File: src/rtl/rotate_sequencer.sv
// rotate_sequencer: multi-cycle 0-31 bit rotate of a 32-bit word.
// One rotate_step instance is reused every RUN cycle. Each cycle it moves
// the word by 2 bits when possible, and by a single bit at the end when
// the amount is odd. A start/busy/done handshake faces the control unit.

// Single-step rotate unit. sel: 0 = left 1, 1 = left 2, 2 = right 1, 3 = right 2.
// The carry is the bit that lands in r[0] (left) or in r[31] (right).
module rotate_step (
    input  logic [31:0] x,
    input  logic [1:0]  sel,
    output logic [31:0] r,
    output logic        c
);

    // Pure combinational rotate selected by sel.
    always_comb begin
        // NOTE: assign every output first so no path through the case can infer a latch.
        r = x;
        c = 1'b0;
        case (sel)
            2'd0: begin r = {x[30:0], x[31]};    c = x[31]; end
            2'd1: begin r = {x[29:0], x[31:30]}; c = x[30]; end
            2'd2: begin r = {x[0], x[31:1]};     c = x[0];  end
            2'd3: begin r = {x[1:0], x[31:2]};   c = x[1];  end
            default: begin r = x; c = 1'b0; end
        endcase
    end

endmodule

module rotate_sequencer #(
    parameter bit ALLOW_STEP2 = 1'b1
) (
    input  logic        clk,
    input  logic        reset_n,
    input  logic        start,
    input  logic [31:0] a,
    input  logic [4:0]  amount,
    input  logic        dir,
    output logic [31:0] y,
    output logic        c_out,
    output logic        busy,
    output logic        done
);

    typedef enum logic [1:0] {
        S_IDLE = 2'd0,
        S_RUN  = 2'd1,
        S_DONE = 2'd2
    } state_t;

    state_t      state_q, state_d;
    logic [31:0] y_q, y_d;
    logic        c_q, c_d;
    logic [4:0]  rem_q, rem_d;
    logic        drg_q, drg_d;

    logic        step2;
    logic [4:0]  step_amt;
    logic [4:0]  rem_next;
    logic [1:0]  sel;
    logic [31:0] step_y;
    logic        step_c;

    // A 2-step is issued only while at least 2 bits remain, so rem never underflows.
    assign step2    = ALLOW_STEP2 && (rem_q >= 5'd2);
    assign step_amt = step2 ? 5'd2 : 5'd1;
    assign rem_next = rem_q - step_amt;
    assign sel      = {drg_q, step2};

    rotate_step u_step (
        .x   (y_q),
        .sel (sel),
        .r   (step_y),
        .c   (step_c)
    );

    // Next-state and datapath update for the IDLE -> RUN -> DONE sequence.
    always_comb begin
        state_d = state_q;
        y_d     = y_q;
        c_d     = c_q;
        rem_d   = rem_q;
        drg_d   = drg_q;
        case (state_q)
            S_IDLE: begin
                if (start) begin
                    y_d     = a;
                    rem_d   = amount;
                    drg_d   = dir;
                    c_d     = 1'b0;
                    state_d = (amount == 5'd0) ? S_DONE : S_RUN;
                end
            end
            S_RUN: begin
                y_d   = step_y;
                c_d   = step_c;
                rem_d = rem_next;
                if (rem_next == 5'd0) begin
                    state_d = S_DONE;
                end
            end
            S_DONE: begin
                state_d = S_IDLE;
            end
            default: begin
                state_d = S_IDLE;
            end
        endcase
    end

    // State and datapath registers with synchronous active-low reset.
    always_ff @(posedge clk) begin
        // NOTE: reset is sampled on the clock edge only, so it must sit inside the clocked block as the first branch.
        if (!reset_n) begin
            state_q <= S_IDLE;
            y_q     <= 32'd0;
            c_q     <= 1'b0;
            rem_q   <= 5'd0;
            drg_q   <= 1'b0;
        end else begin
            // NOTE: non-blocking assignments so every register samples the pre-edge values.
            state_q <= state_d;
            y_q     <= y_d;
            c_q     <= c_d;
            rem_q   <= rem_d;
            drg_q   <= drg_d;
        end
    end

    assign y     = y_q;
    assign c_out = c_q;
    assign busy  = (state_q != S_IDLE);
    assign done  = (state_q == S_DONE);

endmodule

File: config.mk
export PLATFORM = asap7
export DESIGN_NAME = rotate_sequencer
export DESIGN_NICKNAME = d
export VERILOG_FILES = /design/src/rtl/rotate_sequencer.sv
export SDC_FILE = /design/constraint.sdc
export NUM_CORES = 1
export LEC_CHECK = 0
export BUFFER_PORTS_ARGS = -buffer_cell BUFx2_ASAP7_75t_R
export CELL_PAD_IN_SITES_DETAIL_PLACEMENT = 0
export CELL_PAD_IN_SITES_GLOBAL_PLACEMENT = 2
export CORE_UTILIZATION = 35
export CORNER = BC
export CTS_CLUSTER_SIZE = 28
export DETAILED_ROUTE_END_ITERATION = 7
export HOLD_SLACK_MARGIN = 12.0
export PLACE_DENSITY = 0.83
export SYNTH_ARGS = -nofsm -noshare
export SYNTH_HDL_FRONTEND = slang
export SYNTH_SLANG_ARGS = --single-unit
File: constraint.sdc
# times in ps, capacitances in fF
create_clock -name clk -period 460 [get_ports clk]
set_input_delay 92 -clock clk [delete_from_list [all_inputs] [get_ports clk]]
set_output_delay 92 -clock clk [all_outputs]
set_load 1 [all_outputs]
==> impl_metrics.toml, run 1 <==
[min_path]
worstHoldPathType = "reg -> reg"

[logic_synthesis]
synth_nets = 443
synth_cell_types = 30
synth_seq_area_share_pct = 26.0
ys_ff_latch = 41
synth_top_cell_by_area = "DFFHQNx1"
synthesis.area_um2 = 46.0
ys_top_cells_by_area = "DFFHQNx1, OA211x2, AO21x1"
synthCells = 402
synth_area_per_cell_um2 = 0.115
synth_top_cell_area_share_pct = 26.0
ys.warnings.count = 1

[die]
die_y_um = 13.5
ios = 76
start_util_pct = 35.6
core-area_um2 = 129
dieArea_um2 = 181
die_w_um = 13.5
std_cell_rows = 42

[worst_setup_path]
start_kind = "flip-flop"
crit_type = "reg -> out"
critPathRequiredTime_ps = 368
crit_fanout = 25
arrival_ps = 232
worst_setup_path_end_kind = "output pin"

[sta]
finalSetupTns_ps = 0
fin_crit_ps = 324
finalCritPeriodShare_pct = 70.3
skew_ps = 2.37
rsz0062_at_grt = "false"
finalSetupViolations = 0
tightest_slew_ps = 141
slew-limit-headroom_pct = 56.0
fmax_mhz = 3090
hold_viol = 0
maxSlewViolCount = 0

[clocking]
clkSinkCount = 41
cts_tree = "done"
root_buffer = "BUFx4"
clk_pin_slew_worst_paths_ps = 19
hold_buffers = 0
cts_buffers = 5
cts_setup_buffers = 0
htree_levels = 2
clockBufferDepth = 2
clk_latency_ps = 43
cts.repair.resized = 0

[status]
status = "finished, final reports clean"

[placed_design]
dp_hpwl_um = 855
routabilityCongestion = 0.549
placed_cell_area_um2 = 51.0
portBuffers = 75

[final_layout]
most-common-layout-cells = "BUFx2, INVx1, OA211x2"
area.growth.synth_to_final_pct = 12.3
register_area_um2 = 12.0
nets = 490
multiInputGateArea_um2 = 28.1
drive_gt1_share_pct = 45.2
fin_area_um2 = 51.7
fill_cells = 701
diodes = 0
layout_commonest_cell = "BUFx2"

[route]
drtPass1Iterations = 3
wire_per_inst_um = 2.36
via_per_inst = 7.61
vias = 4056
drc = 0
drt_iter0_markers = 155
postRouteWirelength_mm = 1.26
ant_nets = 0

[grt]
grt_pass1_wl_mm = 1.97
grt_use_total_pct = 8.52
grt_overflow = 0
grt_max_degree = 34
grt_pass1_vias = 3793

[power]
ir_worst_vdd_mv = 1.92
leakagePower_nw = 30.0
p_per_area_nw_per_um2 = 10400

[job]
drv_cap = 0
[worst paths after layout]
| path | from | end | slack, ps | depth (start not counted) |
|---|---|---|---|---|
| worst min register to register | y[31] | y[31] | 40 | 1 |
| worst max-delay path | state_q[0] | done | 136 | 3 |
| worst max register to register | state_q[0] | y[22] | 141 | 5 |
| worst min-delay path | y[31] | y[31] | 40 | 1 |
[layer usage]
layer  share of wire [%]  GRT usage, %  wire, um  vias to the layer above
M1                     -             -         -                     1537
M2                    40          20.4       507                     2195
M3                    47          16.3       586                      277
M4                    10          2.72       129                       47
M5                   2.9          2.10        36                        0
M6                     0             0         0                        0
M7                     0             0         0                        -
[power breakdown]
part           switching [mW]  internal (mW)
clock network          0.0451         0.0342
logic                   0.123          0.133
registers              0.0348          0.165
[cell type report]
cell class / count / share of cell area, %
Tap cell: 84 / 4.74
Sequential cell: 41 / 23.1
Timing Repair Buffer: 78 / 11.1
Multi-Input combinational cell: 262 / 54.4
Clock buffer: 7 / 1.35
Inverter: 61 / 5.25
[critical path, cell delays in order (launching register included)]
cell and delay (ps):
DFFHQNx1 82, INVx2 61, NOR2x1 19, BUFx2 18
[synthesized netlist by cell type]
cell / n
AND2x2: 18
AND3x1: 9
AND3x4: 1
AND4x1: 2
AO21x1: 36
AO221x1: 13
AO32x1: 11
AOI211x1: 2
AOI21x1: 2
BUFx2: 28
BUFx3: 4
BUFx4f: 1
BUFx6f: 5
DFFHQNx1: 41
INVx1: 59
INVx2: 1
INVx3: 1
NAND2x1: 14
NAND2x2: 1
NOR2x1: 7
OA211x2: 48
OA21x2: 25
OA22x2: 9
OAI21x1: 13
OAI22x1: 15
OR2x2: 13
OR3x1: 17
OR4x1: 4
OR5x1: 1
XOR2x2: 1
[stage by stage]
stage	util [%]	instances	hold slack (ps)	power [mW]	setup WS, ps
after floorplan	-	402	37.4	0.426	249
after global placement	39.5	526	40.3	0.460	149
after detailed placement	39.5	526	39.5	0.459	152
after CTS	40.0	533	39.9	0.536	136
after global routing	40.0	533	41.4	0.554	128
final	40.0	533	39.8	0.535	136
[state kept, by name, indices dropped and copies added (netlist names)]
register,flops
state_q,2
y,32
c_out,1
rem_q,5
drg_q,1
[cell families (layout without fill, tap and decap cells)]
kind of cell,after synthesis,in the layout,share of synthesized area (%)
xor gates and xnor gates,1,1,0.348
DFF,41,41,26.0
and+or+nand+nor,87,87,17.2
AOI/OAI and AO/OA,174,174,43.6
buffers and inverters,99,146,12.9
(Power assumes the default switching activity.)
==> inputs of run 2 (changes only) <==
--- a/config.mk
+++ b/config.mk
@@ -5,6 +5,7 @@
 export SDC_FILE = /design/constraint.sdc
 export NUM_CORES = 1
 export LEC_CHECK = 0
+export ABC_AREA = 1
 export BUFFER_PORTS_ARGS = -buffer_cell BUFx2_ASAP7_75t_R
 export CELL_PAD_IN_SITES_DETAIL_PLACEMENT = 0
 export CELL_PAD_IN_SITES_GLOBAL_PLACEMENT = 2
@@ -13,7 +14,7 @@
 export CTS_CLUSTER_SIZE = 28
 export DETAILED_ROUTE_END_ITERATION = 7
 export HOLD_SLACK_MARGIN = 12.0
-export PLACE_DENSITY = 0.83
+export PLACE_DENSITY = 0.8
 export SYNTH_ARGS = -nofsm -noshare
 export SYNTH_HDL_FRONTEND = slang
 export SYNTH_SLANG_ARGS = --single-unit
==> constraint.sdc (replaced) <==
# times in ps, capacitances in fF
create_clock -name clk -period 340 [get_ports clk]
set_input_delay 68 -clock clk [delete_from_list [all_inputs] [get_ports clk]]
set_output_delay 68 -clock clk [all_outputs]
set_load 1 [all_outputs]
==> impl_metrics.toml, run 2 <==
[status]
status = "finished, final reports clean"

[sta]
fmax_mhz = 3740
hold_viol = 0
slew-limit-headroom_pct = 58.0
skew_ps = 2.12
tightest_slew_ps = 134
maxSlewViolCount = 0
finalSetupViolations = 0
fin_crit_ps = 267
hold_ws_ps = 34.0
rsz0062_at_grt = "false"
finalCritPeriodShare_pct = 78.6
finalSetupTns_ps = 0

[worst_setup_path]
start_kind = "flip-flop"
cp_num_buf_inv = 2
crit_fanout = 19
crit_chain = "NOR2x1 > BUFx3 > NOR2x1 > INVx1 > OA21x2 > OR2x2 > AOI21x1"
worst_setup_path_end_kind = "flip-flop"
cp_common_cell = "NOR2x1"
cp_slowest_cell = "DFFHQNx1"
critical_path.max_stage_delay_ps = 57
critPathRequiredTime_ps = 373
r2r_start = "state_q[0]"
arrival_ps = 301
crit_family = "simple AND/OR/NAND/NOR gates"
crit_type = "reg -> reg"
crit_start = "state_q[0]"
r2r_setup_slack_ps = 73

[clocking]
hold_buffers = 0
cts_setup_buffers = 0
cts.repair.resized = 0
htree_levels = 2
cts_tree = "done"
clk_latency_ps = 44
clockBufferDepth = 2
clkSinkCount = 41
clk_pin_slew_worst_paths_ps = 20
root_buffer = "BUFx4"
cts_buffers = 5

[logic_synthesis]
synth_top_cell_area_share_pct = 21.8
synth_cell_types = 29
synthesis.area_um2 = 54.9
ys_top_cells_by_area = "DFFHQNx1, NAND3x1, AO21x1"
async_flop_share_pct = 0
synth_ff_type = "DFFHQNx1"
synth_seq_area_share_pct = 21.8
ys_top_cells_by_count = "NAND3x1, AO21x1, NAND2x1"
synth_top_cell_by_area = "DFFHQNx1"
synth_area_per_cell_um2 = 0.120
ys.warnings.count = 1
synthCells = 457
ys_ff_latch = 41
synth_nets = 498
synth.most_common_cell = "NAND3x1"

[power]
sw_frac_of_total_pct = 45.4
p_seq_share_pct = 29.4
p_per_area_nw_per_um2 = 13100
clockPowerShare_pct = 17.9
leakagePower_nw = 34.6
power_frac_comb_pct = 52.8
cell_internal_pwr_mw = 0.448
ir_worst_vdd_mv = 3.15
p_sw_mw = 0.373

[placed_design]
routabilityCongestion = 0.532
dp_hpwl_um = 947
portBuffers = 75

[route]
wire_per_inst_um = 2.21
drc = 0
postRouteWirelength_mm = 1.35
ant_nets = 0
drt_iter0_markers = 78
vias = 4326
drtPass1Iterations = 3
via_per_inst = 7.07

[die]
die_w_um = 14.5
die_y_um = 14.5
start_util_pct = 35.4
dieArea_um2 = 211
core-area_um2 = 155
ios = 76
std_cell_rows = 46

[final_layout]
most-common-layout-cells = "BUFx2, NAND3x1, AO21x1"
nets = 560
drive_gt1_share_pct = 22.1
area.growth.synth_to_final_pct = 14.2
layout_commonest_cell = "BUFx2"
diodes = 0
largest_register_ff_count = 32

[job]
drv_cap = 0

[grt]
grt_pass1_wl_mm = 2.14
grt_overflow = 0
grt_max_degree = 53
grt_pass1_vias = 4118
grt_use_total_pct = 7.98

[min_path]
worstHoldPathType = "in -> reg"
worstHoldStart = "reset_n"
## run 2: tightest hold or removal path: stages
cell and delay (ps):
BUFx2 13, OAI21x1 5, AOI21x1 5
## run 2: logic make-up after synthesis
family,share of synthesized area [%]
XOR/XNOR,0.292
flip-flops,21.8
buffers and inverters,9.14
AND/OR/NAND/NOR,36.5
AO/OA/AOI/OAI,32.2
## run 2: power groups by stage
stage	clock network, mW	registers [mW]	logic (mW)
after floorplan	0	0.244	0.371
after global placement	0	0.248	0.433
after detailed placement	0	0.248	0.435
after CTS	0.149	0.241	0.435
after global routing	0.154	0.243	0.455
final	0.147	0.241	0.433
## run 2: per-stage QoR
stage,power (mW),worst slack (ps),cells,area [um2],utilization [%]
floorplan,0.615,148,457,54.9,-
global placement,0.681,81.3,604,61.6,39.8
detailed placement,0.683,78.7,604,61.6,39.8
CTS,0.825,75.3,612,62.7,40.4
global route,0.852,62.5,612,62.7,40.4
finish,0.821,72.8,612,62.7,40.4
## run 2: path summary, 6_finish.rpt
check / end / cells past startpoint
worst max-delay path: rem_q[2] / 7
worst max register to register: rem_q[2] / 7
worst min-delay path: state_q[1] / 3
worst min register to register: c_out / 3
## run 2: area by class of cell
class	count	area, um2
Sequential cell	41	12.0
Tap cell	92	2.68
Clock buffer	8	1.05
Inverter	52	2.35
Multi-Input combinational cell	331	37.9
Fill cell	841	92.3
Timing Repair Buffer	88	6.72
## run 2: per-layer routing
layer | GRT usage [%] | up-vias | wire (um)
M7 | 0 | - | 0
M6 | 0 | 0 | 0
M5 | 1.70 | 0 | 35
M4 | 2.82 | 41 | 105
M3 | 15.5 | 208 | 638
M2 | 18.7 | 2407 | 570
M1 | - | 1670 | -
==> inputs of run 3 (changes only) <==
--- a/config.mk
+++ b/config.mk
@@ -5,16 +5,16 @@
 export SDC_FILE = /design/constraint.sdc
 export NUM_CORES = 1
 export LEC_CHECK = 0
-export ABC_AREA = 1
+export ABC_AREA = 0
 export BUFFER_PORTS_ARGS = -buffer_cell BUFx2_ASAP7_75t_R
 export CELL_PAD_IN_SITES_DETAIL_PLACEMENT = 0
 export CELL_PAD_IN_SITES_GLOBAL_PLACEMENT = 2
-export CORE_UTILIZATION = 35
+export CORE_UTILIZATION = 31
 export CORNER = BC
 export CTS_CLUSTER_SIZE = 28
 export DETAILED_ROUTE_END_ITERATION = 7
 export HOLD_SLACK_MARGIN = 12.0
-export PLACE_DENSITY = 0.8
+export PLACE_DENSITY = 0.78
 export SYNTH_ARGS = -nofsm -noshare
 export SYNTH_HDL_FRONTEND = slang
 export SYNTH_SLANG_ARGS = --single-unit
==> constraint.sdc (replaced) <==
# times in ps, capacitances in fF
create_clock -name clk -period 240 [get_ports clk]
set_input_delay 48 -clock clk [delete_from_list [all_inputs] [get_ports clk]]
set_output_delay 48 -clock clk [all_outputs]
set_load 1 [all_outputs]
==> impl_metrics.toml, run 3 (synthesis results as in run 1) <==
[final_layout]
utilization_pct = 36.7
layout_commonest_cell = "BUFx2"
area.growth.synth_to_final_pct = 14.9
drive_gt1_share_pct = 46.4
largest_register_ff_count = 32
nets = 499
register_area_um2 = 12.0
most-common-layout-cells = "BUFx2, INVx1, OA211x2"
diodes = 0
fill_cells = 783
multiInputGateArea_um2 = 28.1

[route]
wl_m4_um = 117
postRouteWirelength_mm = 1.30
ant_nets = 0
wire_per_inst_um = 2.38
drt_iter0_markers = 115
top_layer = "M5"
wl_m2_um = 525
via_per_inst = 7.45
vias = 4074
drc = 0
drtPass1Iterations = 4
m3_wirelength_um = 616

[die]
die_y_um = 14.2
std_cell_rows = 44
dieArea_um2 = 201
start_util_pct = 31.9
core-area_um2 = 144
die_w_um = 14.2
ios = 76

[worst_setup_path]
crit_chain = "AND4x1 > BUFx6f > NAND2x2 > OA22x2 > OA211x2 > OAI22x1"
critPathRequiredTime_ps = 271
cp_num_buf_inv = 1
worst_setup_path_end_kind = "flip-flop"
r2r_setup_slack_ps = 19
crit_type = "reg -> reg"
arrival_ps = 252
r2r_start = "rem_q[1]"
start_kind = "flip-flop"
cp_slowest_cell = "DFFHQNx1"
r2r_cells = 6
crit_start = "rem_q[1]"
r2r_end = "y[18]"
critical_path.max_stage_delay_ps = 52
crit_fanout = 35
crit_family = "compound AO/OA/AOI/OAI gates"
path_depth = 6

[clocking]
root_buffer = "BUFx4"
cts_tree = "done"
hold_buffers = 0
cts_buffers = 5
clk_pin_slew_worst_paths_ps = 20
cts.repair.resized = 0
clk_latency_ps = 44
cts_setup_buffers = 0
clockBufferDepth = 2
clkSinkCount = 41
htree_levels = 2

[min_path]
min_path_cells = 2
worstHoldPathType = "in -> reg"
hold_path_end = "drg_q"
worstHoldStart = "dir"

[sta]
maxSlewViolCount = 0
finalSetupTns_ps = 0
finalSetupViolations = 0
tightest_slew_ps = 99.6
rsz0062_at_grt = "false"
fmax_mhz = 4520
hold_viol = 0
fin_crit_ps = 221
slew-limit-headroom_pct = 68.9
skew_ps = 3.29
finalCritPeriodShare_pct = 92.2

[placed_design]
routabilityCongestion = 0.546
dp_hpwl_um = 904
portBuffers = 75

[grt]
grt_max_degree = 36
grt_pass1_vias = 3744
grt_pass1_wl_mm = 1.97
grt_use_total_pct = 7.82
grt_overflow = 0

[power]
p_per_area_nw_per_um2 = 20400
ir_worst_vdd_mv = 4.80
leakagePower_nw = 31.1

[job]
drv_cap = 0

[status]
status = "finished, final reports clean"
## run 3: cell types whose count changed in the layout (fill, tap and decap cells not counted), moves of 11 or more
cell,change
AND2x2,+16
AO21x1,-32
AO221x1,+13
AO32x1,+11
AOI21x1,-42
NAND2x1,-50
NAND3x1,-71
NOR2x1,-11
OA211x2,+47
OA21x2,+18
OAI21x1,-19
OAI22x1,+12
OR2x2,+11
OR3x1,+17
## run 3: power breakdown
group	internal, mW	total [mW]	switching [mW]
Combinational	0.265	0.515	0.250
Clock	0.0981	0.191	0.0926
Sequential	0.315	0.372	0.0569
Total	0.678	1.08	0.400
## run 3: worst max-delay path by stage
stage	end	slack, ps
after floorplan	y[25]	54
after global placement	y[18]	29
after detailed placement	y[18]	27
after CTS	y[18]	22
after global routing	y[29]	15
final	y[18]	19
## run 3: metrics by stage
step / instance area, um2 / total power [mW] / hold WS (ps) / instances / worst slack [ps]
3_5_place_dp: 51.9 / 0.895 / 39.3 / 539 / 27.4
3_3_place_gp: 51.9 / 0.896 / 39.3 / 539 / 28.9
2_1_floorplan: 46.0 / 0.816 / 37.4 / 402 / 53.7
4_1_cts: 52.9 / 1.08 / 23.1 / 547 / 22.2
5_1_grt: 52.9 / 1.11 / 22.5 / 547 / 14.9
6_report: 52.9 / 1.08 / 23.5 / 547 / 18.6
## run 3: final cells by class
| cell class | count | area share [%] |
|---|---|---|
| multi-input combinational | 262 | 53.2 |
| sequential | 41 | 22.6 |
| timing repair buffer | 87 | 12.4 |
| inverter | 61 | 5.12 |
| tap | 88 | 4.85 |
| clock buffer | 8 | 1.85 |
## run 3: metal layers
layer | vias up | track usage (%)
M5 | 0 | 1.88
M4 | 50 | 2.31
M3 | 252 | 15.5
M2 | 2216 | 18.3
M7 | - | 0
M1 | 1556 | -
M6 | 0 | 0
